**src/rtl/data_memory_responder.sv**
```systemverilog
// Data-memory responder: takes one-cycle read/write strobes and waits a fixed number
// of cycles. It then accesses an internal word array and returns a one-cycle ready pulse.
module data_memory_responder #(
    parameter int DATA_WIDTH  = 32,
    parameter int ADDR_WIDTH  = 6,
    parameter int WAIT_CYCLES = 1
) (
    input  logic                  clk,
    input  logic                  rst_n,
    input  logic                  data_memory_read,
    input  logic                  data_memory_write,
    input  logic [31:0]           address,
    input  logic [DATA_WIDTH-1:0] write_data,
    output logic [DATA_WIDTH-1:0] read_data,
    output logic                  ready,
    output logic                  error
);

    typedef enum logic [1:0] {IDLE, WAIT, RESP} state_t;

    localparam logic [3:0] CNT_INIT = 4'(WAIT_CYCLES - 1);

    state_t                  state;
    logic [3:0]              cnt;
    logic                    op_write;
    logic                    op_err;
    logic [ADDR_WIDTH-1:0]   idx;
    logic [DATA_WIDTH-1:0]   wdata;
    logic [DATA_WIDTH-1:0]   mem [2**ADDR_WIDTH];

    logic                    strobe;
    logic                    access;

    function automatic logic request_error(input logic [31:0] addr, input logic rd, input logic wr);
        return (addr[1:0] != 2'b00) || ((addr >> (ADDR_WIDTH + 2)) != 32'd0) || (rd && wr);
    endfunction

    assign strobe = data_memory_read | data_memory_write;
    assign access = (state == WAIT) && (cnt == 4'd0);

    // Request payload is plain data: captured in IDLE, never reset.
    always_ff @(posedge clk) begin
        if (state == IDLE && strobe) begin
            idx   <= address[ADDR_WIDTH+1:2];
            wdata <= write_data;
        end
    end

    // Gating with rst_n drops a write whose access edge coincides with reset.
    always_ff @(posedge clk) begin
        if (rst_n && access && op_write && !op_err) begin
            mem[idx] <= wdata;
        end
    end

    always_ff @(posedge clk or negedge rst_n) begin
        if (!rst_n) begin
            state     <= IDLE;
            cnt       <= 4'd0;
            op_write  <= 1'b0;
            op_err    <= 1'b0;
            ready     <= 1'b0;
            error     <= 1'b0;
            read_data <= '0;
        end else begin
            case (state)
                IDLE: begin
                    if (strobe) begin
                        op_write <= data_memory_write;
                        op_err   <= request_error(address, data_memory_read, data_memory_write);
                        cnt      <= CNT_INIT;
                        state    <= WAIT;
                    end
                end
                WAIT: begin
                    if (cnt != 4'd0) begin
                        cnt <= cnt - 4'd1;
                    end else begin
                        ready <= 1'b1;
                        error <= op_err;
                        if (op_err) begin
                            read_data <= '0;
                        end else if (!op_write) begin
                            read_data <= mem[idx];
                        end
                        state <= RESP;
                    end
                end
                RESP: begin
                    ready <= 1'b0;
                    error <= 1'b0;
                    state <= IDLE;
                end
                default: begin
                    ready <= 1'b0;
                    error <= 1'b0;
                    state <= IDLE;
                end
            endcase
        end
    end

endmodule

```
**config.mk**
```make
export PLATFORM = ihp-sg13g2
export DESIGN_NAME = data_memory_responder
export DESIGN_NICKNAME = d
export VERILOG_FILES = /design/src/rtl/data_memory_responder.sv
export SDC_FILE = /design/constraint.sdc
export NUM_CORES = 2
export LEC_CHECK = 0
export ABC_CLOCK_PERIOD_IN_PS = 1600
export BUFFER_PORTS_ARGS = -buffer_cell sg13g2_buf_2
export CAP_MARGIN = 25
export CORE_MARGIN = 20
export CORE_UTILIZATION = 55
export DETAILED_ROUTE_END_ITERATION = 8
export PLACE_DENSITY = 0.75
export RECOVER_POWER = 25
export SLEW_MARGIN = 0
export SYNTH_ARGS = -nofsm -noshare
export SYNTH_HDL_FRONTEND = slang
export SYNTH_SLANG_ARGS = --single-unit
```
**constraint.sdc**
```tcl
create_clock -name clk -period 1.6 [get_ports clk]
set_input_delay 0.08 -clock clk [delete_from_list [all_inputs] [get_ports clk]]
set_output_delay 0.08 -clock clk [all_outputs]
set_load 0.05 [all_outputs]
```
==> Word-level counts from Yosys, hierarchy flattened <==
Memories as Yosys holds them, arrays and structs flattened. A register that Yosys moved wholly into a read port is not among the register bits.
Cells that the tools add are included.
{ "word_totals": {"reg_bits": 80, "mem_bits_rw": 2048, "in_bits": 68, "output_inout_bits": 34, "word_cells": 54, "n_memories": 1} }
{ "op_classes": {"n_addsub": 1, "n_eq_ne": 5, "mux": 15, "bitwise_logic": 3, "reduce_logical": 20} }
{ "mem_list": {"columns": ["name", "words", "width", "rd", "rd_clocked_by_memory_dff", "write_ports", "line", "text"], "rows": [
  ["mem", 64, 32, 1, 1, 1, "29", "logic [DATA_WIDTH-1:0] mem [2**ADDR_WIDTH];"]
]} }
{ "ops": {"columns": ["op", "count"], "rows": [
  ["$mux 32", 2],
  ["$reduce_bool 32->1", 1],
  ["$mux 4", 2],
  ["$pmux 4 s2", 1],
  ["$logic_and 1x1->1", 6],
  ["$mux 6", 1],
  ["$reduce_and 2->1", 3],
  ["$reduce_and 3->1", 2],
  ["$logic_not 4->1", 1],
  ["$mux 1", 4],
  ["$mux 2", 2],
  ["$ne 2x1->1 const B", 2],
  ["$ne 2x2->1 const B", 2],
  ["$pmux 1 s2", 2],
  ["$pmux 2 s2", 1],
  ["$reduce_bool 2->1", 2],
  ["$reduce_bool 4->1", 1],
  ["$sub 4x1->4 const B", 1],
  ["$eq 2x1->1 const B", 1],
  ["$logic_not 2->1", 1],
  ["$logic_or 1x1->1", 2],
  ["$not 1->1", 2],
  ["$logic_not 1->1", 1],
  ["$or 1x1->1", 1]
]} }

==> Depth between registers and ports, before layout <==
{ "logic_depth": {"ltp_word": 7, "ltp_mapped": 12, "ltp_nobuf": 6} }

==> Worst setup path before layout <==
OpenSTA, ideal clock, no wires.
{ "synth_timing": {"path_kind": "reg-to-reg", "startpoint": "register cnt[0]", "endpoint": "memory mem[42][10]", "setup_ns": 0.122, "arrival_time_ns": 1.422, "required_ns": 1.478, "slack_ns": 0.056, "stages_incl_launch_ff": 13, "path_buffers": 6, "period_less_slack_ns": 1.544, "path_cell_list": "dfrbpq_1 buf_16 or4_1 buf_4 nor2_2 nand4_1 buf_4 nor2_2 buf_8 and2_2 buf_8 buf_16 mux2_1"} }
{ "synth_via": {"elab_chain_cells": 7} }
{ "synth_lines": {"columns": ["item", "line", "text"], "rows": [
  ["start: declaration", "24", "logic [3:0] cnt;"],
  ["start signal: assignment", "77", "cnt <= cnt - 4'd1;"],
  ["$logic_not 4->1", "39", "assign access = (state == WAIT) && (cnt == 4'd0);"],
  ["$logic_and 1x1->1", "39", null],
  ["$logic_and 1x1->1 (3 in a row)", "51", "if (rst_n && access && op_write && !op_err) begin"],
  ["$mux 1", "51", null],
  ["$mux 1 (not written as such)", "52", "mem[idx] <= wdata;"],
  ["end: declaration", "29", null]
]} }
No other way between the ends.

==> Final worst setup path <==
{ "layout_timing": {"startpoint": "register cnt[0]", "endpoint": "memory mem[54][31]"} }
Same word-level chain as after synthesis.

==> impl_metrics.tcl <==
set metrics [dict create \
    rrSetupSlack_ps -100 \
    pin_count 102 \
    drive_above_1_share_pct 15.7 \
    syn2layout_area_growth_pct 25.6 \
    holdPathStages 3 \
    fillers 12916 \
    hp-start "write_data[15]" \
    worstRegToRegCells 11 \
    setup_viol 295 \
    antenna_found_initial 8 \
    die_area_um2 386000 \
    syn_inst 6360 \
    drv_fanout 1 \
    r2r-end "mem[54][31]" \
    fin_area_um2 233000 \
    switching_power_mw 41.1 \
    layout_setup_ws_ps -95.8 \
    rsz0062_at_grt "true" \
    ir_worst_vdd_v 0.0166 \
    power.internal_mw 139 \
    synth_cell_types 32 \
    dr.pass1.iters 5 \
    grt_overflow 0 \
    dp.cells 9175 \
    grtUsageTotal_pct 13.7 \
    cts_sinks 2134 \
    post-route-period-util_pct 106 \
    initial_utilization_pct 55.3 \
    metal4_length_um 19300 \
    p_seq_share_pct 44.7 \
    nNetsFinal 9861 \
    layout.cells.non_filler 9825 \
    globalplace.congestion 0.500 \
    skew_ps 22.4 \
    clk_latency_ps 470 \
    swShare_pct 22.8 \
    synth_largest_area_cell "dfrbpq_1" \
    drt_drc_violations_left 0 \
    grt_pass1_wl_um 593000 \
    die_x_um 621 \
    grt_max_degree 17 \
    max_freq_mhz 590 \
    routed.top_layer "Metal5" \
    synth.avg_cell_area_um2 29.2 \
    tightest_slew_ps 623 \
    placed_cell_area_um2 208000 \
    violations "max-fanout violations, negative setup slack" \
    critPathMaxFanout 8 \
    num_vias 62923 \
    cts_tree "done" \
    synth-seq-cells 2134 \
    synthTopCellsByArea "dfrbpq_1 56%, mux2_1 21%, mux4_1 11%, buf_16 4.5%, buf_8 1.2%" \
    wl_um 430000 \
    clock_path_buffers 4 \
    multi_input_area_um2 66700 \
    dr_wl_metal3_um 192000 \
    dp_hpwl_um 319000 \
    regToRegStartpoint "cnt[0]" \
    end_kind "register" \
    slew_headroom_pct 75.2 \
    avgViaCountPerCell 6.40 \
    hold_class "primary input to register" \
    io_buffers 101 \
    htreeDepth 6 \
    p_clk_share_pct 28.6 \
    drt-initial-drc-count 4196 \
    tapCellCount 0 \
    hold_end "wdata[15]" \
    synth-xor-area-share_pct 0 \
    grt_pass1_vias 65091 \
    register_area_um2 105000 \
    cts_root_buf "buf_16" \
    die_y_um 621 \
    synth-compound-area-share_pct 1.39 \
    period_needed_ps 1700 \
    hold_viol 0 \
    yosys.area.top_type_share_pct 56.2 \
    drv_slew 0 \
    ant_nets 0 \
    synth_comb_area_leader "multiplexers" \
    wl_metal2_um 218000 \
    clk_pin_slew_ps 20 \
    cts_buffers 348 \
    synth.cell_area_um2 186000 \
    arrival_ps 2030 \
    outcome "complete, but fails checks" \
    total_leakage_power_nw 8610 \
    seq_area_frac_synth_pct 56.2 \
    core_area_um2 336000 \
    synthMuxAreaShare_pct 31.9 \
    place_ws_ps -358 \
    synthSimpleGateAreaFrac_pct 2.45 \
    wl_per_cell_um 43.7 \
    crit_required_ps 1940 \
    combPwrFrac_pct 26.7 \
    p_per_area_nw_per_um2 773 \
    maxCapViolCount 0 \
    yosysWarnings 1 \
    rows 153 \
    crit_type "register to register" \
    antenna_cells 0 \
    critPathLaunchType "register" \
]
[cells by family (layout without fill, tap and decap cells)]
family	Yosys count	count (layout)
mux	2691	2691
flops	2134	2134
buf+inv	782	2156
simple gates	503	503
compound gates	249	249
other cells	1	2092
[what timing repair did]
| item | in CTS | in global routing |
|---|---|---|
| resized for setup | 150 | 405 |
| pin swaps | 46 | 65 |
| setup buffers | 47 | 182 |
| endpoints found under the hold margin | 49 | 3 |
| endpoints found under the setup margin | 561 | 1603 |
| hold buffers | 52 | 3 |
[layer usage]
metal,vias up,GRT usage (%)
Metal1,30500,-
Metal4,43,0.649
Metal3,1846,22.6
Metal2,30534,32.5
Metal5,-,0.00867
[layout by cell type (no fill, tap or decap), types with 39 or more instances in the layout]
master	n
nand3_1	56
mux4_1	522
nand2_1	100
tiehi	2092
buf_4	168
nand2_2	64
a21oi_1	49
nand2b_1	50
dlygate4sd3_1	55
mux2_1	2162
dfrbpq_1	2129
and2_1	39
o21ai_1	79
nor2_1	42
buf_2	270
buf_1	693
buf_16	626
a22oi_1	75
buf_8	325
[metrics by stage]
stage                     hold WS (ps)  setup TNS, ps  utilization, %  total power [mW]
after floorplan                    177              0               -               109
final                              177          -6200            69.5               180
after CTS                         10.6          -1110            67.7               178
after global placement             268          -8220            61.8               124
after global routing             -10.9        -128550            69.5               184
after detailed placement           270         -22430            61.8               125
[area by class of cell]
cell class | count | share of cell area, %
Tie cell | 2092 | 6.50
Inverter | 18 | 0.0459
Clock buffer | 381 | 7.40
Sequential cell | 2134 | 44.8
Timing Repair Buffer | 1756 | 12.7
Clock inverter | 1 | 0.00311
Multi-Input combinational cell | 3443 | 28.6
[state kept, by name, summed over array words and instances, names as in the netlist, 2 cells and up, named ones only]
signal,count
mem,2048
wdata,32
read_data,32
idx,6
cnt,4
state,2
[worst max path at each step]
stage                        start             to  slack (ps)  cells past startpoint
final                       cnt[0]    mem[54][31]        -100                     11
after floorplan             cnt[0]    mem[42][10]          60                     12
after global routing      register   read_data[9]        -190                     10
after global placement    register   read_data[6]        -270                     10
after CTS                 register  read_data[19]        -110                      9
after detailed placement  register  read_data[20]        -360                     12
[power groups by stage]
stage	clock network, mW	logic, mW	registers, mW
floorplan	0	28.8	79.8
global placement	0	43.4	81.0
detailed placement	0	43.9	81.1
CTS	51.5	45.9	80.6
global route	53.4	50.1	80.9
finish	51.7	48.2	80.6
[critical path: stages, from the launching register on]
cell and delay, ps:
dfrbpq_1 180, or4_1 230, nor2_2 80, nand4_1 110, buf_4 120, buf_8 80, nor2_2 70, buf_8 110
nand2_2 60, buf_2 220, buf_4 170, mux2_1 150
[cell usage after synthesis (all sizes together)]
cell and n:
a21o 6, a21oi 57, a221oi 32, a22oi 75
and2 48, and3 2, buf 764, dfrbpq 2134
inv 18, mux2 2169, mux4 522, nand2 164
nand2b 51, nand3 56, nand3b 4, nand4 28
nor2 68, nor2b 19, nor3 28, nor4 25
o21ai 79, or2 9, or4 1, tiehi 1
No activity file was read; power rests on OpenSTA's default activity.
